<file path="src/rtl/pmem_rr_arbiter.sv">
// Round-robin arbiter sharing one physical-memory port between the I-cache and D-cache.
// Latches the winning request, holds it until pmem_resp, then idles one cycle before re-arbitrating.
module pmem_rr_arbiter #(
   parameter int ADDR_WIDTH = 16,
   parameter int LINE_WIDTH = 128
) (
   input  logic                  clk,
   input  logic                  reset,
   input  logic                  icache_pmem_read,
   input  logic [ADDR_WIDTH-1:0] icache_pmem_address,
   input  logic                  dcache_pmem_read,
   input  logic                  dcache_pmem_write,
   input  logic [ADDR_WIDTH-1:0] dcache_pmem_address,
   input  logic [LINE_WIDTH-1:0] dcache_pmem_wdata,
   input  logic                  pmem_resp,
   input  logic [LINE_WIDTH-1:0] pmem_rdata,
   output logic                  icache_mem_resp,
   output logic [LINE_WIDTH-1:0] icache_mem_rdata,
   output logic                  dcache_mem_resp,
   output logic [LINE_WIDTH-1:0] dcache_mem_rdata,
   output logic                  pmem_read,
   output logic                  pmem_write,
   output logic [ADDR_WIDTH-1:0] pmem_address,
   output logic [LINE_WIDTH-1:0] pmem_wdata,
   output logic [1:0]            fsm_state_o
);

   // Handshake: a cache holds its request until its mem_resp pulse; pmem_resp completes the
   // latched transaction, and the served cache must drop its request during the RECOVER cycle.
   typedef enum logic [1:0] {
      IDLE    = 2'd0,
      GRANT_I = 2'd1,
      GRANT_D = 2'd2,
      RECOVER = 2'd3
   } state_e;

   state_e                state_q;
   logic                  last_grant_q;   // 0 = I served last, 1 = D served last
   logic                  pmem_read_q;
   logic                  pmem_write_q;
   logic [ADDR_WIDTH-1:0] pmem_address_q;
   logic [LINE_WIDTH-1:0] pmem_wdata_q;

   logic req_i, req_d;
   logic grant_i_d, grant_d_d;

   assign req_i = icache_pmem_read;
   assign req_d = dcache_pmem_read | dcache_pmem_write;

   always_comb begin
      grant_i_d = 1'b0;
      grant_d_d = 1'b0;
      if (req_i && req_d) begin
         grant_i_d = last_grant_q;
         grant_d_d = ~last_grant_q;
      end else begin
         grant_i_d = req_i;
         grant_d_d = req_d;
      end
   end

   always_ff @(posedge clk or posedge reset) begin
      if (reset) begin
         state_q        <= IDLE;
         last_grant_q   <= 1'b1;
         pmem_read_q    <= 1'b0;
         pmem_write_q   <= 1'b0;
         pmem_address_q <= '0;
         pmem_wdata_q   <= '0;
      end else begin
         case (state_q)
            IDLE: begin
               if (grant_i_d) begin
                  pmem_address_q <= icache_pmem_address;
                  pmem_read_q    <= 1'b1;
                  pmem_write_q   <= 1'b0;
                  last_grant_q   <= 1'b0;
                  state_q        <= GRANT_I;
               end else if (grant_d_d) begin
                  // write takes precedence if the D-cache raises both strobes
                  pmem_address_q <= dcache_pmem_address;
                  pmem_wdata_q   <= dcache_pmem_wdata;
                  pmem_write_q   <= dcache_pmem_write;
                  pmem_read_q    <= ~dcache_pmem_write;
                  last_grant_q   <= 1'b1;
                  state_q        <= GRANT_D;
               end
            end
            GRANT_I, GRANT_D: begin
               if (pmem_resp) begin
                  pmem_read_q  <= 1'b0;
                  pmem_write_q <= 1'b0;
                  state_q      <= RECOVER;
               end
            end
            RECOVER: state_q <= IDLE;
            default: state_q <= IDLE;
         endcase
      end
   end

   assign icache_mem_resp  = (state_q == GRANT_I) & pmem_resp;
   assign dcache_mem_resp  = (state_q == GRANT_D) & pmem_resp;
   assign icache_mem_rdata = pmem_rdata;
   assign dcache_mem_rdata = pmem_rdata;

   assign pmem_read    = pmem_read_q;
   assign pmem_write   = pmem_write_q;
   assign pmem_address = pmem_address_q;
   assign pmem_wdata   = pmem_wdata_q;
   assign fsm_state_o  = state_q;

endmodule

</file>
<file path="config.mk">
export PLATFORM = asap7
export DESIGN_NAME = pmem_rr_arbiter
export DESIGN_NICKNAME = d
export VERILOG_FILES = /design/src/rtl/pmem_rr_arbiter.sv
export SDC_FILE = /design/constraint.sdc
export NUM_CORES = 1
export LEC_CHECK = 0
export CAP_MARGIN = 30
export CORE_AREA = 1 1 22.8 23
export CORNER = WC
export DETAILED_ROUTE_END_ITERATION = 12
export DIE_AREA = 0 0 23.8 24
export DONT_BUFFER_PORTS = 1
export GPL_TIMING_DRIVEN = 1
export PLACE_DENSITY = 0.54
export REMOVE_ABC_BUFFERS = 1
export SLEW_MARGIN = 10
export SYNTH_ARGS = -nofsm -noshare
export SYNTH_HDL_FRONTEND = slang
export SYNTH_SLANG_ARGS = --single-unit
</file>
<file path="constraint.sdc">
# times in ps, capacitances in fF
create_clock -name clk -period 929 [get_ports clk]
set_input_delay 92.9 -clock clk [delete_from_list [all_inputs] [get_ports clk]]
set_output_delay 92.9 -clock clk [all_outputs]
set_load 2 [all_outputs]
</file>
<file path="asap7_excerpts/config.mk">
# From asap7/config.mk (excerpt)
# A value set with ?= is a default, which the design's own settings replace.
export DONT_USE_CELLS          = *x1p*_ASAP7* *xp*_ASAP7*
export DONT_USE_CELLS          += SDF* ICG*
export PLACE_DENSITY ?= 0.60
export MIN_ROUTING_LAYER       ?= M2
export MIN_CLK_ROUTING_LAYER   ?= M4
export MAX_ROUTING_LAYER       ?= M7
</file>
<file path="asap7_excerpts/tech.lef">
# From asap7/lef/asap7_tech_1x_201209.lef (excerpt)
LAYER M2
  TYPE ROUTING ;
  DIRECTION HORIZONTAL ;
  WIDTH 0.018 ;
  PITCH 0.045 0.036 ;
END M2
LAYER M3
  TYPE ROUTING ;
  DIRECTION VERTICAL ;
  PITCH 0.036 ;
  WIDTH 0.018 ;
END M3
LAYER M4
  TYPE ROUTING ;
  DIRECTION HORIZONTAL ;
  PITCH 0.048 ;
  WIDTH 0.024 ;
END M4
LAYER M5
  TYPE ROUTING ;
  DIRECTION VERTICAL ;
  PITCH 0.048 ;
  WIDTH 0.024 ;
END M5
LAYER M6
  TYPE ROUTING ;
  DIRECTION HORIZONTAL ;
  PITCH 0.064 ;
  WIDTH 0.032 ;
END M6
LAYER M7
  TYPE ROUTING ;
  DIRECTION VERTICAL ;
  PITCH 0.064 ;
  WIDTH 0.032 ;
  TYPE ROUTING ;
  DIRECTION VERTICAL ;
END M7
# From asap7/lef/asap7sc7p5t_28_R_1x_220121a.lef (excerpt)
SITE asap7sc7p5t
  CLASS CORE ;
  SIZE 0.054 BY 0.270 ;
END asap7sc7p5t
</file>
<file path="asap7_excerpts/setRC.tcl">
# From asap7/setRC.tcl (excerpt)
# kohm/um and fF/um, for estimates until the routed wires are extracted.
set_layer_rc -layer M2 -resistance 4.62311E-02 -capacitance 1.84542E-01
set_layer_rc -layer M3 -resistance 3.63251E-02 -capacitance 1.53955E-01
set_layer_rc -layer M4 -resistance 2.03083E-02 -capacitance 1.89434E-01
set_layer_rc -layer M5 -resistance 1.93005E-02 -capacitance 1.71593E-01
set_layer_rc -layer M6 -resistance 1.18619E-02 -capacitance 1.76146E-01
set_layer_rc -layer M7 -resistance 1.25311E-02 -capacitance 1.47030E-01
set_wire_rc -signal -resistance 3.23151E-02 -capacitance 1.73323E-01
set_wire_rc -clock -resistance 5.13971E-02 -capacitance 1.44549E-01
</file>
<file path="asap7_excerpts/cells.lib">
/* Excerpt of the cell library that the flow read, with its values unchanged. Cells: for some kinds
   of gate, the type with the most instances after synthesis of the first run. It also covers part
   of the worst setup path after layout of the first run. Some of that path's arcs have their delay
   table, with only the index points near the path's slews and loads. Where several tables fit an
   arc's edges, the slowest sets its delay; tables that set no delay on this path are left out.
   Further tables are examples, with their first few index points only. Units and nominal
   conditions, the same in each file, are given once. Other cells, attributes and tables are
   omitted. */
/* asap7/lib/NLDM/asap7sc7p5t_AO_RVT_SS_nldm_211120.lib.gz */
library (asap7sc7p5t_AO_RVT_SS_nldm_211120) {
  delay_model : table_lookup;
  capacitive_load_unit (1,ff);
  leakage_power_unit : "1pW";
  time_unit : "1ps";
  voltage_unit : "1V";
  nom_temperature : 100;
  nom_voltage : 0.63;
  operating_conditions (PVT_0P63V_100C) {
    process : 1;
    temperature : 100;
    voltage : 0.63;
  }
  lu_table_template (delay_template_7x7_x1) {
    variable_1 : input_net_transition;
    variable_2 : total_output_net_capacitance;
  }
  cell (AO221x2_ASAP7_75t_R) {
    area : 0.16038;
    pin (Y) {
      direction : output;
      function : "(A1 * A2) + (B1 * B2) + (C)";
      max_capacitance : 92.16;
      timing () {
        related_pin : "C";
        timing_sense : positive_unate;
        timing_type : combinational;
        when : "(A1 * !A2 * B1 * !B2)";
        cell_rise (delay_template_7x7_x1) {
          index_1 ("20, 40");
          index_2 ("11.52, 23.04, 46.08");
          values ( \
            "68.9653, 106.03, 179.866", \
            "76.2527, 113.328, 187.165" \
          );
        }
      }
    }
    pin (A1) {
      direction : input;
      capacitance : 0.436488;
    }
    pin (A2) {
      direction : input;
      capacitance : 0.404571;
    }
    pin (B1) {
      direction : input;
      capacitance : 0.483565;
    }
    pin (B2) {
      direction : input;
      capacitance : 0.450588;
    }
    pin (C) {
      direction : input;
      capacitance : 0.447812;
    }
  }
}
/* asap7/lib/NLDM/asap7sc7p5t_INVBUF_RVT_SS_nldm_220122.lib.gz */
library (asap7sc7p5t_INVBUF_RVT_SS_nldm_211120) {
  lu_table_template (delay_template_7x7_x1) {
    variable_1 : input_net_transition;
    variable_2 : total_output_net_capacitance;
  }
  cell (BUFx2_ASAP7_75t_R) {
    area : 0.0729;
    leakage_power () {
      value : 1885.9;
    }
    pin (Y) {
      direction : output;
      function : "A";
      max_capacitance : 92.16;
    }
    pin (A) {
      direction : input;
      capacitance : 0.5065;
    }
  }
  cell (BUFx3_ASAP7_75t_R) {
    area : 0.08748;
    pin (Y) {
      direction : output;
      function : "A";
      max_capacitance : 92.16;
      timing () {
        related_pin : "A";
        timing_sense : positive_unate;
        timing_type : combinational;
        cell_rise (delay_template_7x7_x1) {
          index_1 ("80, 160");
          index_2 ("11.52, 23.04, 46.08, 92.16");
          values ( \
            "67.0602, 91.8163, 141.166, 239.709", \
            "81.1013, 105.991, 155.123, 253.688" \
          );
        }
      }
    }
    pin (A) {
      direction : input;
      capacitance : 0.587707;
    }
  }
  cell (INVx1_ASAP7_75t_R) {
    area : 0.04374;
    leakage_power () {
      value : 707.158;
    }
    pin (Y) {
      direction : output;
      function : "!A";
      max_capacitance : 46.08;
    }
    pin (A) {
      direction : input;
      capacitance : 0.578766;
    }
  }
}
/* asap7/lib/NLDM/asap7sc7p5t_OA_RVT_SS_nldm_211120.lib.gz */
library (asap7sc7p5t_OA_RVT_SS_nldm_211120) {
  lu_table_template (delay_template_7x7_x1) {
    variable_1 : input_net_transition;
    variable_2 : total_output_net_capacitance;
  }
  cell (OA21x2_ASAP7_75t_R) {
    area : 0.10206;
    leakage_power () {
      value : 2495.68;
    }
    pin (Y) {
      direction : output;
      function : "(A1 * B) + (A2 * B)";
      max_capacitance : 92.16;
      timing () {
        related_pin : "A2";
        timing_sense : positive_unate;
        timing_type : combinational;
        cell_rise (delay_template_7x7_x1) {
          index_1 ("160, 320");
          index_2 ("1.44, 2.88");
          values ( \
            "64.0367, 69.9439", \
            "82.2653, 89.0499" \
          );
        }
      }
    }
    pin (A1) {
      direction : input;
      capacitance : 0.513005;
    }
    pin (A2) {
      direction : input;
      capacitance : 0.542924;
    }
    pin (B) {
      direction : input;
      capacitance : 0.531608;
    }
  }
}
/* asap7/lib/NLDM/asap7sc7p5t_SEQ_RVT_SS_nldm_220123.lib */
library (asap7sc7p5t_SEQ_RVT_SS_nldm_220123) {
  lu_table_template (delay_template_7x7) {
    variable_1 : input_net_transition;
    variable_2 : total_output_net_capacitance;
  }
  power_lut_template (passive_power_template_7x1) {
    variable_1 : input_transition_time;
  }
  cell (DFFASRHQNx1_ASAP7_75t_R) {
    area : 0.37908;
    leakage_power () {
      value : 4004.39;
    }
    pin (QN) {
      direction : output;
      function : "IQN";
      max_capacitance : 46.08;
      timing () {
        related_pin : "CLK";
        timing_sense : non_unate;
        timing_type : rising_edge;
        cell_fall (delay_template_7x7) {
          index_1 ("10, 20, 40");
          index_2 ("2.88, 5.76");
          values ( \
            "105.75, 126.286", \
            "109.433, 129.978", \
            "116.347, 136.878" \
          );
        }
      }
    }
    pin (CLK) {
      direction : input;
      capacitance : 0.433982;
      internal_power () {
        when : "(!D * !RESETN * !SETN * !QN)";
        rise_power (passive_power_template_7x1) {
          index_1 ("5, 10, 20");
          values ( \
            "0.212268, 0.210696, 0.208206" \
          );
        }
      }
    }
    pin (D) {
      direction : input;
      capacitance : 0.527811;
    }
    pin (RESETN) {
      direction : input;
      capacitance : 0.704025;
    }
    pin (SETN) {
      direction : input;
      capacitance : 1.02641;
    }
    ff (IQN,IQNN) {
      clear : "!SETN";
      clocked_on : "CLK";
      next_state : "!D";
      preset : "!RESETN";
    }
  }
}
/* asap7/lib/NLDM/asap7sc7p5t_SIMPLE_RVT_SS_nldm_211120.lib.gz */
library (asap7sc7p5t_SIMPLE_RVT_SS_nldm_211120) {
  lu_table_template (delay_template_7x7_x1) {
    variable_1 : input_net_transition;
    variable_2 : total_output_net_capacitance;
  }
  cell (NAND2x1_ASAP7_75t_R) {
    area : 0.08748;
    leakage_power () {
      value : 1019.9;
    }
    pin (Y) {
      direction : output;
      function : "(!A) + (!B)";
      max_capacitance : 46.08;
      timing () {
        related_pin : "A";
        timing_sense : negative_unate;
        timing_type : combinational;
        cell_rise (delay_template_7x7_x1) {
          index_1 ("80, 160");
          index_2 ("0.72, 1.44, 2.88");
          values ( \
            "36.5192, 44.0199, 56.3233", \
            "49.6106, 59.9014, 76.6312" \
          );
        }
      }
    }
    pin (A) {
      direction : input;
      capacitance : 0.924899;
    }
    pin (B) {
      direction : input;
      capacitance : 0.924444;
    }
  }
}
</file>
; ---- Word level (Yosys, flattened, before mapping)
; Cells that the tools add are included.
[word_totals]
regBits = 149
inputBits = 294
output_inout_bits = 406
wordCells = 43
[classes]
eq_ne = 5
n_mux = 17
bitwise_logic = 6
reduce_logical = 9
[op_table]
columns = operator, count
row1 = 16-bit two-way mux, 2
row2 = 1-bit two-way mux, 9
row3 = 2-bit two-way mux, 3
row4 = 2-bit one-hot mux with 3 select lines, 1
row5 = 3-bit AND reduction, 2
row6 = "2-bit equality test, second input constant", 2
row7 = 1-bit one-hot mux with 2 select lines, 2
row8 = 2-bit AND reduction, 2
row9 = 2-bit nonzero test, 2
row10 = "3-bit != test, second input constant", 1
row11 = 1-bit inverter, 3
row12 = 1-bit bitwise AND, 2
row13 = "2-bit by 1-bit equality test with 1-bit output, second input constant", 1
row14 = 2-bit logical NOT, 1
row15 = "2-bit != test, second input constant", 1
row16 = 2-bit OR reduction, 1
row17 = 1-bit logical AND, 1
row18 = 1-bit OR, 1

; ---- Longest topological paths before layout
; Gate-level depths: netlist of the first run.
[depth]
ltp_word = 6
depth_mapped = 7
mapped_depth_nobuf = 4

; ---- Least setup slack after synthesis of the first run
; No wires, ideal clock.
[synth_path]
kind = reg-to-reg
from = register state_q[1] (netlist: fsm_state_o[1])
to = register pmem_wdata_q[105] (netlist: pmem_wdata[105])
setup_time_ps = 34.2
arrival_time_ps = 324.0
required_ps = 894.8
path_slack_ps = 570.9
stages_incl_launch_ff = 8
path_buffers = 3
synth_period_minus_slack_ps = 358.1
cell_sequence = DFFASRHQNx1 -> NAND2x1 -> AO221x1 -> BUFx6f -> BUFx12f -> BUFx12f -> NAND2x1 -> OA21x2
[synth_via]
elab_chain_cells = 2
[synth_rtl]
columns = element, line_no
row1 = from (decl), 37  ; state_e state_q;
row2 = from (signal assigned), 64  ; state_q <= IDLE;
row3 = from (signal assigned), 78  ; state_q <= GRANT_I;
row4 = from (signal assigned), 86  ; state_q <= GRANT_D;
row5 = 2-bit logical NOT, 71  ; case (state_q)
row6 = 3-bit AND reduction (no source line), --
row7 = to (signal assigned), 82  ; pmem_wdata_q <= dcache_pmem_wdata;
row8 = to (decl), 42  ; logic [LINE_WIDTH-1:0] pmem_wdata_q;
; No other way between the ends.
; A chain may end at the register's enable or synchronous reset.

; ---- Worst setup path after layout of the first run
[layout_path]
from = register state_q[1] (netlist: fsm_state_o[1])
to = register pmem_wdata_q[102] (netlist: pmem_wdata[102])
; The elaborated chain is that of the path after synthesis.

; ---- Cells and area after synthesis of the first run, for the excerpt's cell types
[synth_cell_usage]
columns = lib_cell, count, area_um2
row1 = BUFx2, 262, 19.100
row2 = INVx1, 153, 6.692
row3 = DFFASRHQNx1, 149, 56.483
row4 = OA21x2, 131, 13.370
row5 = NAND2x1, 131, 11.460
row6 = BUFx3, 12, 1.050
row7 = types not in the excerpt (13), 81, 10.848
row8 = all cells, 919, 119.002

; ---- Worst setup path after layout of the first run, arc by arc
; Loads are pin plus wire capacitance. Wire resistance can move a delay away from a plain table lookup.
[layout_path_start]
kind = reg-to-reg
launch_clk_at_ps = 116.8
[layout_path_arcs]
columns = lib_cell, arc, edge_in_out, wire_delay_in_ps, input_slew_ps, fanout, load_cap_fF, arc_delay_ps, t_out_ps
row1 = DFFASRHQNx1, CLK->QN, rise->fall, 0.0, 18.8, 6, 4.66, 121.5, 238.2
row2 = NAND2x1, A->Y, fall->rise, 0.4, 80.7, 1, 0.62, 35.5, 274.2
row3 = AO221x2, C->Y, rise->rise, 0.1, 36.6, 23, 19.92, 100.0, 374.3
row4 = BUFx3, A->Y, rise->rise, 3.9, 159.8, 49, 41.73, 134.6, 512.8
row5 = OA21x2, A2->Y, rise->rise, 23.8, 233.5, 1, 0.81, 69.6, 606.2
[layout_capture]
arrival_time_ps = 606.3
required_ps = 1012.4
path_slack_ps = 406.1

==> results of run 1 <==
timing repair:
item                      4_1_cts  5_1_grt
setup buffers                   0        0
hold endpoints to repair      161       12
hold buffers                  130       12
path summary, 6_finish.rpt:
kind | start | to
max in group asynchronous | reset | last_grant_q
min reg2reg | pmem_wdata[105] | pmem_wdata[105]
min in group asynchronous | reset | pmem_wdata[39]
max reg2reg | fsm_state_o[1] | pmem_wdata[102]
max | fsm_state_o[1] | pmem_wdata[102]
min | dcache_pmem_wdata[78] | pmem_wdata[78]
cells by family (layout without fill, tap and decap cells):
group,count (synthesis),in the layout,share of synthesized area [%]
AO/OA/AOI/OAI,172,172,15.3
XOR/XNOR,1,1,0.135
buffers and inverters,443,333,25.8
flip-flops,149,149,47.5
other,1,149,0.0368
AND/OR/NAND/NOR,153,153,11.2
worst register-to-register path: stages (launching register included):
cell	delay (ps)
DFFASRHQNx1_ASAP7_75t_R	121
NAND2x1_ASAP7_75t_R	36
AO221x2_ASAP7_75t_R	100
BUFx3_ASAP7_75t_R	138
OA21x2_ASAP7_75t_R	93
flip-flops by register name (all words and copies together) (netlist names):
signal        flops
last_grant_q      1
pmem_read         1
pmem_wdata      128
pmem_address     16
fsm_state_o       2
pmem_write        1
stage by stage:
step,setup slack (ps),std cells,setup TNS (ps),util (%)
after floorplan,-828,777,-105993,-
after global placement,428,945,0,22.5
after detailed placement,421,945,0,22.5
after CTS,415,1107,0,25.9
after global routing,395,1119,0,26.1
final,406,1119,0,26.1
cell type report:
cell class	count	area, um2	share of cell area (%)
Sequential cell	149	56.5	45.4
Multi-Input combinational cell	326	31.8	25.6
Timing Repair Buffer	148	11.1	8.89
Inverter	153	6.74	5.42
Tie cell	149	6.52	5.24
Clock buffer	22	6.21	4.99
Tap cell	162	4.72	3.80
Clock inverter	10	0.846	0.680
metal layers:
metal  track usage [%]  vias up
M4                23.7      723
M7                4.40        -
M3                11.1      855
M1                   -     2423
M2                13.2     3902
M5                23.1      146
M6                6.13       46
Yosys cell counts:
| master | n |
|---|---|
| DFFASRHQNx1_ASAP7_75t_R | 149 |
| AND2x2_ASAP7_75t_R | 19 |
| BUFx6f_ASAP7_75t_R | 3 |
| NAND2x1_ASAP7_75t_R | 131 |
| TIEHIx1_ASAP7_75t_R | 1 |
| OA22x2_ASAP7_75t_R | 16 |
| OA211x2_ASAP7_75t_R | 1 |
| BUFx12f_ASAP7_75t_R | 13 |
| INVx1_ASAP7_75t_R | 153 |
| XOR2x2_ASAP7_75t_R | 1 |
| AO221x1_ASAP7_75t_R | 3 |
| BUFx2_ASAP7_75t_R | 262 |
| OA21x2_ASAP7_75t_R | 131 |
| OR2x2_ASAP7_75t_R | 1 |
| AO21x1_ASAP7_75t_R | 17 |
| OAI22x1_ASAP7_75t_R | 1 |
| OAI21x1_ASAP7_75t_R | 3 |
| BUFx3_ASAP7_75t_R | 12 |
| AND3x1_ASAP7_75t_R | 2 |
cell usage in the layout (no fill, tap or decap), drive strengths merged, types with 2 or more instances in the layout:
cell type / count
AND2: 19
AND3: 2
AO21: 17
AO221: 3
BUF: 170
DFFASRHQN: 149
INV: 163
NAND2: 131
OA21: 131
OA22: 16
OAI21: 3
TIEHI: 149
power breakdown:
| group | switching (mW) | internal, mW | total (mW) |
|---|---|---|---|
| clock network | 0.0698 | 0.115 | 0.185 |
| logic | 0.183 | 0.150 | 0.334 |
| registers | 0.0569 | 0.270 | 0.328 |
==> summary by stage, run 1 <==
Setup path
The cell at the slowest stage of the critical path is BUFx3_ASAP7_75t_R. In this design, the stage delay of the slowest critical-path cell is 135 ps. The data arrival at the endpoint of the critical path is 606 ps. The signal on the critical path passes through NAND2x1 > AO221x2 > BUFx3 > OA21x2. The worst setup path is launched from a flop. For flop-to-flop paths, the worst setup slack is 406 ps.

The worst setup path category is reg2reg. Grouping stages by cell kind, the critical path spends the most delay in compound AO/OA/AOI/OAI gates. The peak fanout along the critical path is 49.

The data required time of the worst path is 1012 ps. Counting buffers and inverters, the worst setup path is 4 cells deep. For the worst flop-to-flop path, the logic depth is 4. The kind of capture point of the worst setup path is a flop. The critical path buffer and inverter count is 1.

Die
The initial standard-cell utilization of the core is 25.0%. The count of standard-cell rows is 81. The floorplan step set the die width to 23.8 um.

The I/O pin count is 700. The height of the die is 24 um. In this run the standard cell core region covers 476 um2.

The area enclosed by the die boundary is 571 um2.

Drt
Summed over all nets, wire length on M3 after detailed routing comes to 1.34 mm. The detailed-router iteration count before antenna repair is 4. For this block, wires on M2 add up to 1.11 mm. In the routed design, unresolved DRC markers number 0. The wire length per cell after detailed routing is 6.30 um. The highest metal layer with signal wires is M7. The overall routed net length is 7.05 mm. The average vias per placed instance is 7.23. In this run the remaining antenna-violating nets after routing total 0.

After the first detailed-routing iteration, the DRC count stood at 121. The M4 routed wirelength is 2.11 mm. The via count is 8095.

Logic synthesis
Synthesis inferred 149 register bits. The synthesized area per cell is 0.129 um2. The largest total area in the synthesized netlist belongs to DFFASRHQNx1_ASAP7_75t_R. Synthesis produced a netlist whose cell count is 919. The synthesized netlist occupies a cell area of 119 um2. By area the synthesized netlist is led by DFFASRHQNx1_ASAP7_75t_R, BUFx2_ASAP7_75t_R, OA21x2_ASAP7_75t_R.

The distinct cell type count of the synthesized netlist is 19. The fraction of synthesized cell area taken by the top area cell type is 47.5%. For this run, the number of Yosys warnings is 1.

Sequential cells were found to cover 47.5% of the synthesized design area.

Clock network
The later-pin clock latency in the skew report is 118 ps. The CTS sink count is 149. The TritonCTS clock tree is done. The clock tree root buffer cell is BUFx8_ASAP7_75t_R.

The clock passes through at most 2 buffers. The maximum level of the CTS H-tree is 4. The TritonCTS buffer count is 17. Clock-pin slew was measured on the worst setup and hold paths at 20 ps. After clock tree synthesis, the repair step resized 0 gates.

Power
After layout, the design draws a total of 0.847 mW. The cell leakage power is 1070 nW. For this design the ratio of total power to cell area is 6810 nW/um2. Across the VDD grid, the largest voltage drop is 2.33 mV.

Timing
The clock skew after layout is 9.41 ps. Setup violations remaining at the end of the flow were counted as 0. After layout, the minimum clock period comes to 523 ps. Based on the critical path, the design can be clocked at up to 1.91 GHz. The final number of max-transition violations was 0.

The final-layout worst hold slack is 8.52 ps. At the pin with the least slew margin, the transition time is 239 ps. The hold violation total from the final report was 0. The worst-case headroom to the max-slew limit is 25.4%. Setup repair after global routing left no endpoint under its margin. The final worst-path cycle share is 56.3%.

Global route
The total overflow reported by the global router is 0. The first global-routing pass estimated 8.37 mm of wire. The overall fraction of global-route tracks in use is 14.4%. Entering global routing, the biggest net connects 71 pins. The via count of the first global-routing pass came to 6876.

Placed design
Summing all placed instances gives a cell area of 107 um2. The count of port buffers added during placement is 0. The congestion estimate from routability-driven global placement came to 0.648. The detailed-placement wirelength estimate is 6.18 mm.

Finish
Counting the fill cells in the layout gives 2087. The post-route cell area is 124 um2. The post-route netlist has 36.7% of its cells at a drive strength greater than 1. The number of nets in the finished design is 1238.

The count of antenna diodes in the layout is 0. Compared with the post-synthesis result, the final layout area differs by 4.51%.

Outcome
The run finished with clean final reports.

Hold path
The path type of the worst min-delay path is in2reg. The cell depth of the worst hold path is 2.

Job
Max-cap violations in this run came to 0.
Power figures use the tool's default switching activity.
==> run 2: changes to the inputs <==
--- a/config.mk
+++ b/config.mk
@@ -12,7 +12,7 @@
 export DIE_AREA = 0 0 23.8 24
 export DONT_BUFFER_PORTS = 1
 export GPL_TIMING_DRIVEN = 1
-export PLACE_DENSITY = 0.54
+export PLACE_DENSITY = 0.53
 export REMOVE_ABC_BUFFERS = 1
 export SLEW_MARGIN = 10
 export SYNTH_ARGS = -nofsm -noshare
==> constraint.sdc (replaced) <==
# times in ps, capacitances in fF
create_clock -name clk -period 550 [get_ports clk]
set_input_delay 55 -clock clk [delete_from_list [all_inputs] [get_ports clk]]
set_output_delay 55 -clock clk [all_outputs]
set_load 2 [all_outputs]
==> run 2 against run 1 <==
Compared with the run above:
- the flow now finishes with violations (hold timing)
- wire length increased by 4.5%
- sequential power increased by 68%
- critical path depth increased by 2
- sequential share of layout area decreased by 6.8 points
- flip-flop and latch count unchanged
- power increased by 90%
- via count increased by 17%
- count of clock-buffer cells in the layout unchanged
- die area unchanged
- combinational power increased by 120%
- register-to-register slack got worse by 350 ps
- core utilization increased by 4.6 points
==> summary by stage, run 2 (same netlist as run 1, synthesis figures left out) <==
Timing
The hold violation total from the final report is 9 (was 0). The setup TNS came to 0 ps (unchanged). The maximum clock frequency is 2.04 GHz (was 1.91 GHz).

The worst-case headroom to the max-slew limit is 32.2% (was 25.4%). The slew at the pin with the worst max-slew slack is 217 ps (was 239 ps). The final number of max-transition violations came to 0 (unchanged). RSZ-0062 raised after global routing: false (unchanged).

The worst setup margin is 59.2 ps (was 406 ps). The final worst-path cycle share is 89.2% (was 56.3%). The clock skew after layout is 21.8 ps (was 9.41 ps). The number of setup violations in the final report was 0 (unchanged).

The shortest period the worst path allows is 491 ps (was 523 ps). The final-layout worst hold slack is -6.74 ps (was 8.52 ps).

Power
The total power density per cell area is 11000 nW/um2 (was 6810 nW/um2). The worst ir drop on vdd came to 4.11 mV (was 2.33 mV). The switching power of the nets is 0.571 mW (was 0.310 mW).

The combinational group share of total power was 46.5% (was 39.4%). The internal power is 1.04 mW (was 0.535 mW). The part of the total power dissipated in the clock network is 19.3% (was 21.9%). The switching share of power is 35.4% (was 36.6%). The power after layout is 1.61 mW (was 0.847 mW). The cell leakage power is 1350 nW (was 1070 nW). The sequential cell fraction of total power is 34.2% (was 38.7%).

Clock network
The clock tree root buffer cell is BUFx8_ASAP7_75t_R (unchanged). The TritonCTS clock tree is done (unchanged). The TritonCTS buffer count was 17 (unchanged).

The maximum level of the CTS H-tree is 4 (unchanged). The CTS sink count is 149 (unchanged). The later-pin clock latency in the skew report is 129 ps (was 118 ps). The buffer levels on the longest clock path is 2 (unchanged). The clock transition at the register clock pins on the worst setup and hold paths after CTS was 20 ps (about the same).

Setup path
The startpoint class of the critical path is a flop (unchanged). Cell-by-cell listing of the critical path: NAND2x1 > AO221x2 > BUFx6f > NAND2x1 > OA21x2 > BUFx2 (was NAND2x1 > AO221x2 > BUFx3 > OA21x2). The peak fanout along the critical path is 69 (was 49). The longest individual stage delay on the worst path is 115 ps (was 135 ps). The cell at the slowest stage of the critical path is DFFASRHQNx1_ASAP7_75t_R (was BUFx3_ASAP7_75t_R). The critical path buffer and inverter count came to 2 (was 1). The family with the most delay on the worst path was compound AO/OA/AOI/OAI gates (unchanged). The cell seen most often among critical-path stages is NAND2x1_ASAP7_75t_R. The data arrival at the endpoint of the critical path is 573 ps (was 606 ps). The data required time of the worst path was 632 ps (was 1012 ps). The kind of capture point of the worst setup path is a flop (unchanged).

The worst setup path category is reg2reg (unchanged).

Finish
The flip-flop count of the largest register after layout came to 128 (unchanged). The number of fill cells came to 2125 (was 2087). The growth of design area from synthesis to finish is 22.8% (was 4.51%). Commonest cells after routing, fill and taps aside: BUFx2_ASAP7_75t_R, INVx1_ASAP7_75t_R, DFFASRHQNx1_ASAP7_75t_R, TIEHIx1_ASAP7_75t_R (was INVx1_ASAP7_75t_R, DFFASRHQNx1_ASAP7_75t_R, TIEHIx1_ASAP7_75t_R). The final core utilization is 30.7% (was 26.1%).

The post-route cell area is 146 um2 (was 124 um2). The fraction of final layout cells sized beyond drive strength 1 is 51.7% (was 36.7%). The count of antenna diodes in the layout is 0 (unchanged). The most common cell after layout, fill and taps aside is BUFx2_ASAP7_75t_R (was INVx1_ASAP7_75t_R). The number of nets in the finished design is 1536 (was 1238).

Die
The area of the placeable core came to 476 um2 (unchanged). The count of standard-cell rows is 81 (unchanged). The die extent in x was 23.8 um (unchanged). The I/O pin count came to 700 (unchanged). The initial standard-cell utilization of the core is 25.0% (unchanged).

The area enclosed by the die boundary came to 571 um2 (unchanged). The height of the die is 24 um (unchanged).

Outcome
Run status: finished with violations (was complete, no violations). The final reports fail on hold timing.

Drt
The remaining antenna violation count after routing is 0 (unchanged). The DRC violations left is 0 (unchanged). The overall routed net length is 7.37 mm (was 7.05 mm). The via count is 9474 (was 8095).

The number of DRC violations after detailed-routing iteration 0 is 160 (was 121). The detailed-router iteration count before antenna repair was 4 (unchanged). The average vias per placed instance came to 6.69 (was 7.23). The wire length per cell after detailed routing came to 5.20 um (was 6.30 um).

Hold path
The path type of the worst min-delay path is in2reg (unchanged).

Placed design
The post-placement cell area is 107 um2 (about the same). The worst slack at placement was 128 ps (was 421 ps). The placer congestion estimate is 0.626 (was 0.648). The detailed-placement wirelength estimate came to 6.26 mm (was 6.18 mm). The count of port buffers added during placement is 0 (unchanged).

Global route
The overall fraction of global-route tracks in use came to 14.7% (was 14.4%). The total overflow reported by the global router is 0 (unchanged). The maximum number of pins on one net before global-route repair is 70 (was 71).

The first-pass GRT wire length is 8.62 mm (was 8.37 mm). The via count of the first global-routing pass is 7269 (was 6876).

Job
The number of maximum-capacitance violations is 0 (unchanged).
[run 2: cell count changes in the layout (fill, tap and decap cells not counted), sizes merged]
cell  previous run  this run
BUF            170       468
INV            163       162
[run 2: per-stage QoR]
step / cells / hold slack (ps)
detailed placement: 951 / 69.6
global route: 1416 / -11.6
finish: 1416 / -6.74
CTS: 1179 / -56.8
global placement: 951 / 69.2
floorplan: 777 / 67.2
[run 2: area by class of cell]
class | count | area (um2) | share of cell area, %
Sequential cell | 149 | 56.5 | 38.6
Timing Repair Buffer | 446 | 32.9 | 22.5
Multi-Input combinational cell | 326 | 31.8 | 21.8
Inverter | 153 | 6.74 | 4.61
Tie cell | 149 | 6.52 | 4.46
Clock buffer | 22 | 6.14 | 4.20
Tap cell | 162 | 4.72 | 3.23
Clock inverter | 9 | 0.831 | 0.569
[run 2: timing repair]
item / in CTS / in global routing
hold buffers: 197 / 237
hold endpoints to repair: 193 / 146
endpoints found under the setup margin: 0 / 0
setup buffers: 0 / 0
[run 2: path summary, 6_finish.rpt]
kind	start	endpoint	slack [ps]	cells past startpoint
max	fsm_state_o[0]	pmem_wdata[48]	59	6
min	dcache_pmem_wdata[117]	pmem_wdata[117]	-7	3
max reg2reg	fsm_state_o[0]	pmem_wdata[48]	59	6
min reg2reg	pmem_write	pmem_write	114	2
max in group asynchronous	reset	pmem_wdata[56]	414	5
min in group asynchronous	reset	last_grant_q	26	5
[run 2: worst reg2reg max path, delay by kind of cell, from the launching register on]
kind / cells / stage delay, ps
compound gates: 2 / 123
flops: 1 / 115
simple gates: 2 / 112
buf+inv: 2 / 95
[run 2: power by group through the flow]
stage	combinational [mW]	clock, mW	sequential (mW)
after floorplan	0.507	0	0.532
after global placement	0.551	0	0.551
after detailed placement	0.556	0	0.549
after CTS	0.669	0.315	0.548
after global routing	0.787	0.326	0.557
final	0.750	0.311	0.551
[run 2: metal layers]
layer / GRT usage [%] / vias to the layer above / wire length, um
M1: - / 3018 / -
M2: 13.7 / 4577 / 1210
M3: 11.7 / 983 / 1530
M4: 24.0 / 730 / 2130
M5: 24.4 / 124 / 1990
M6: 5.50 / 42 / 295
M7: 3.49 / - / 206
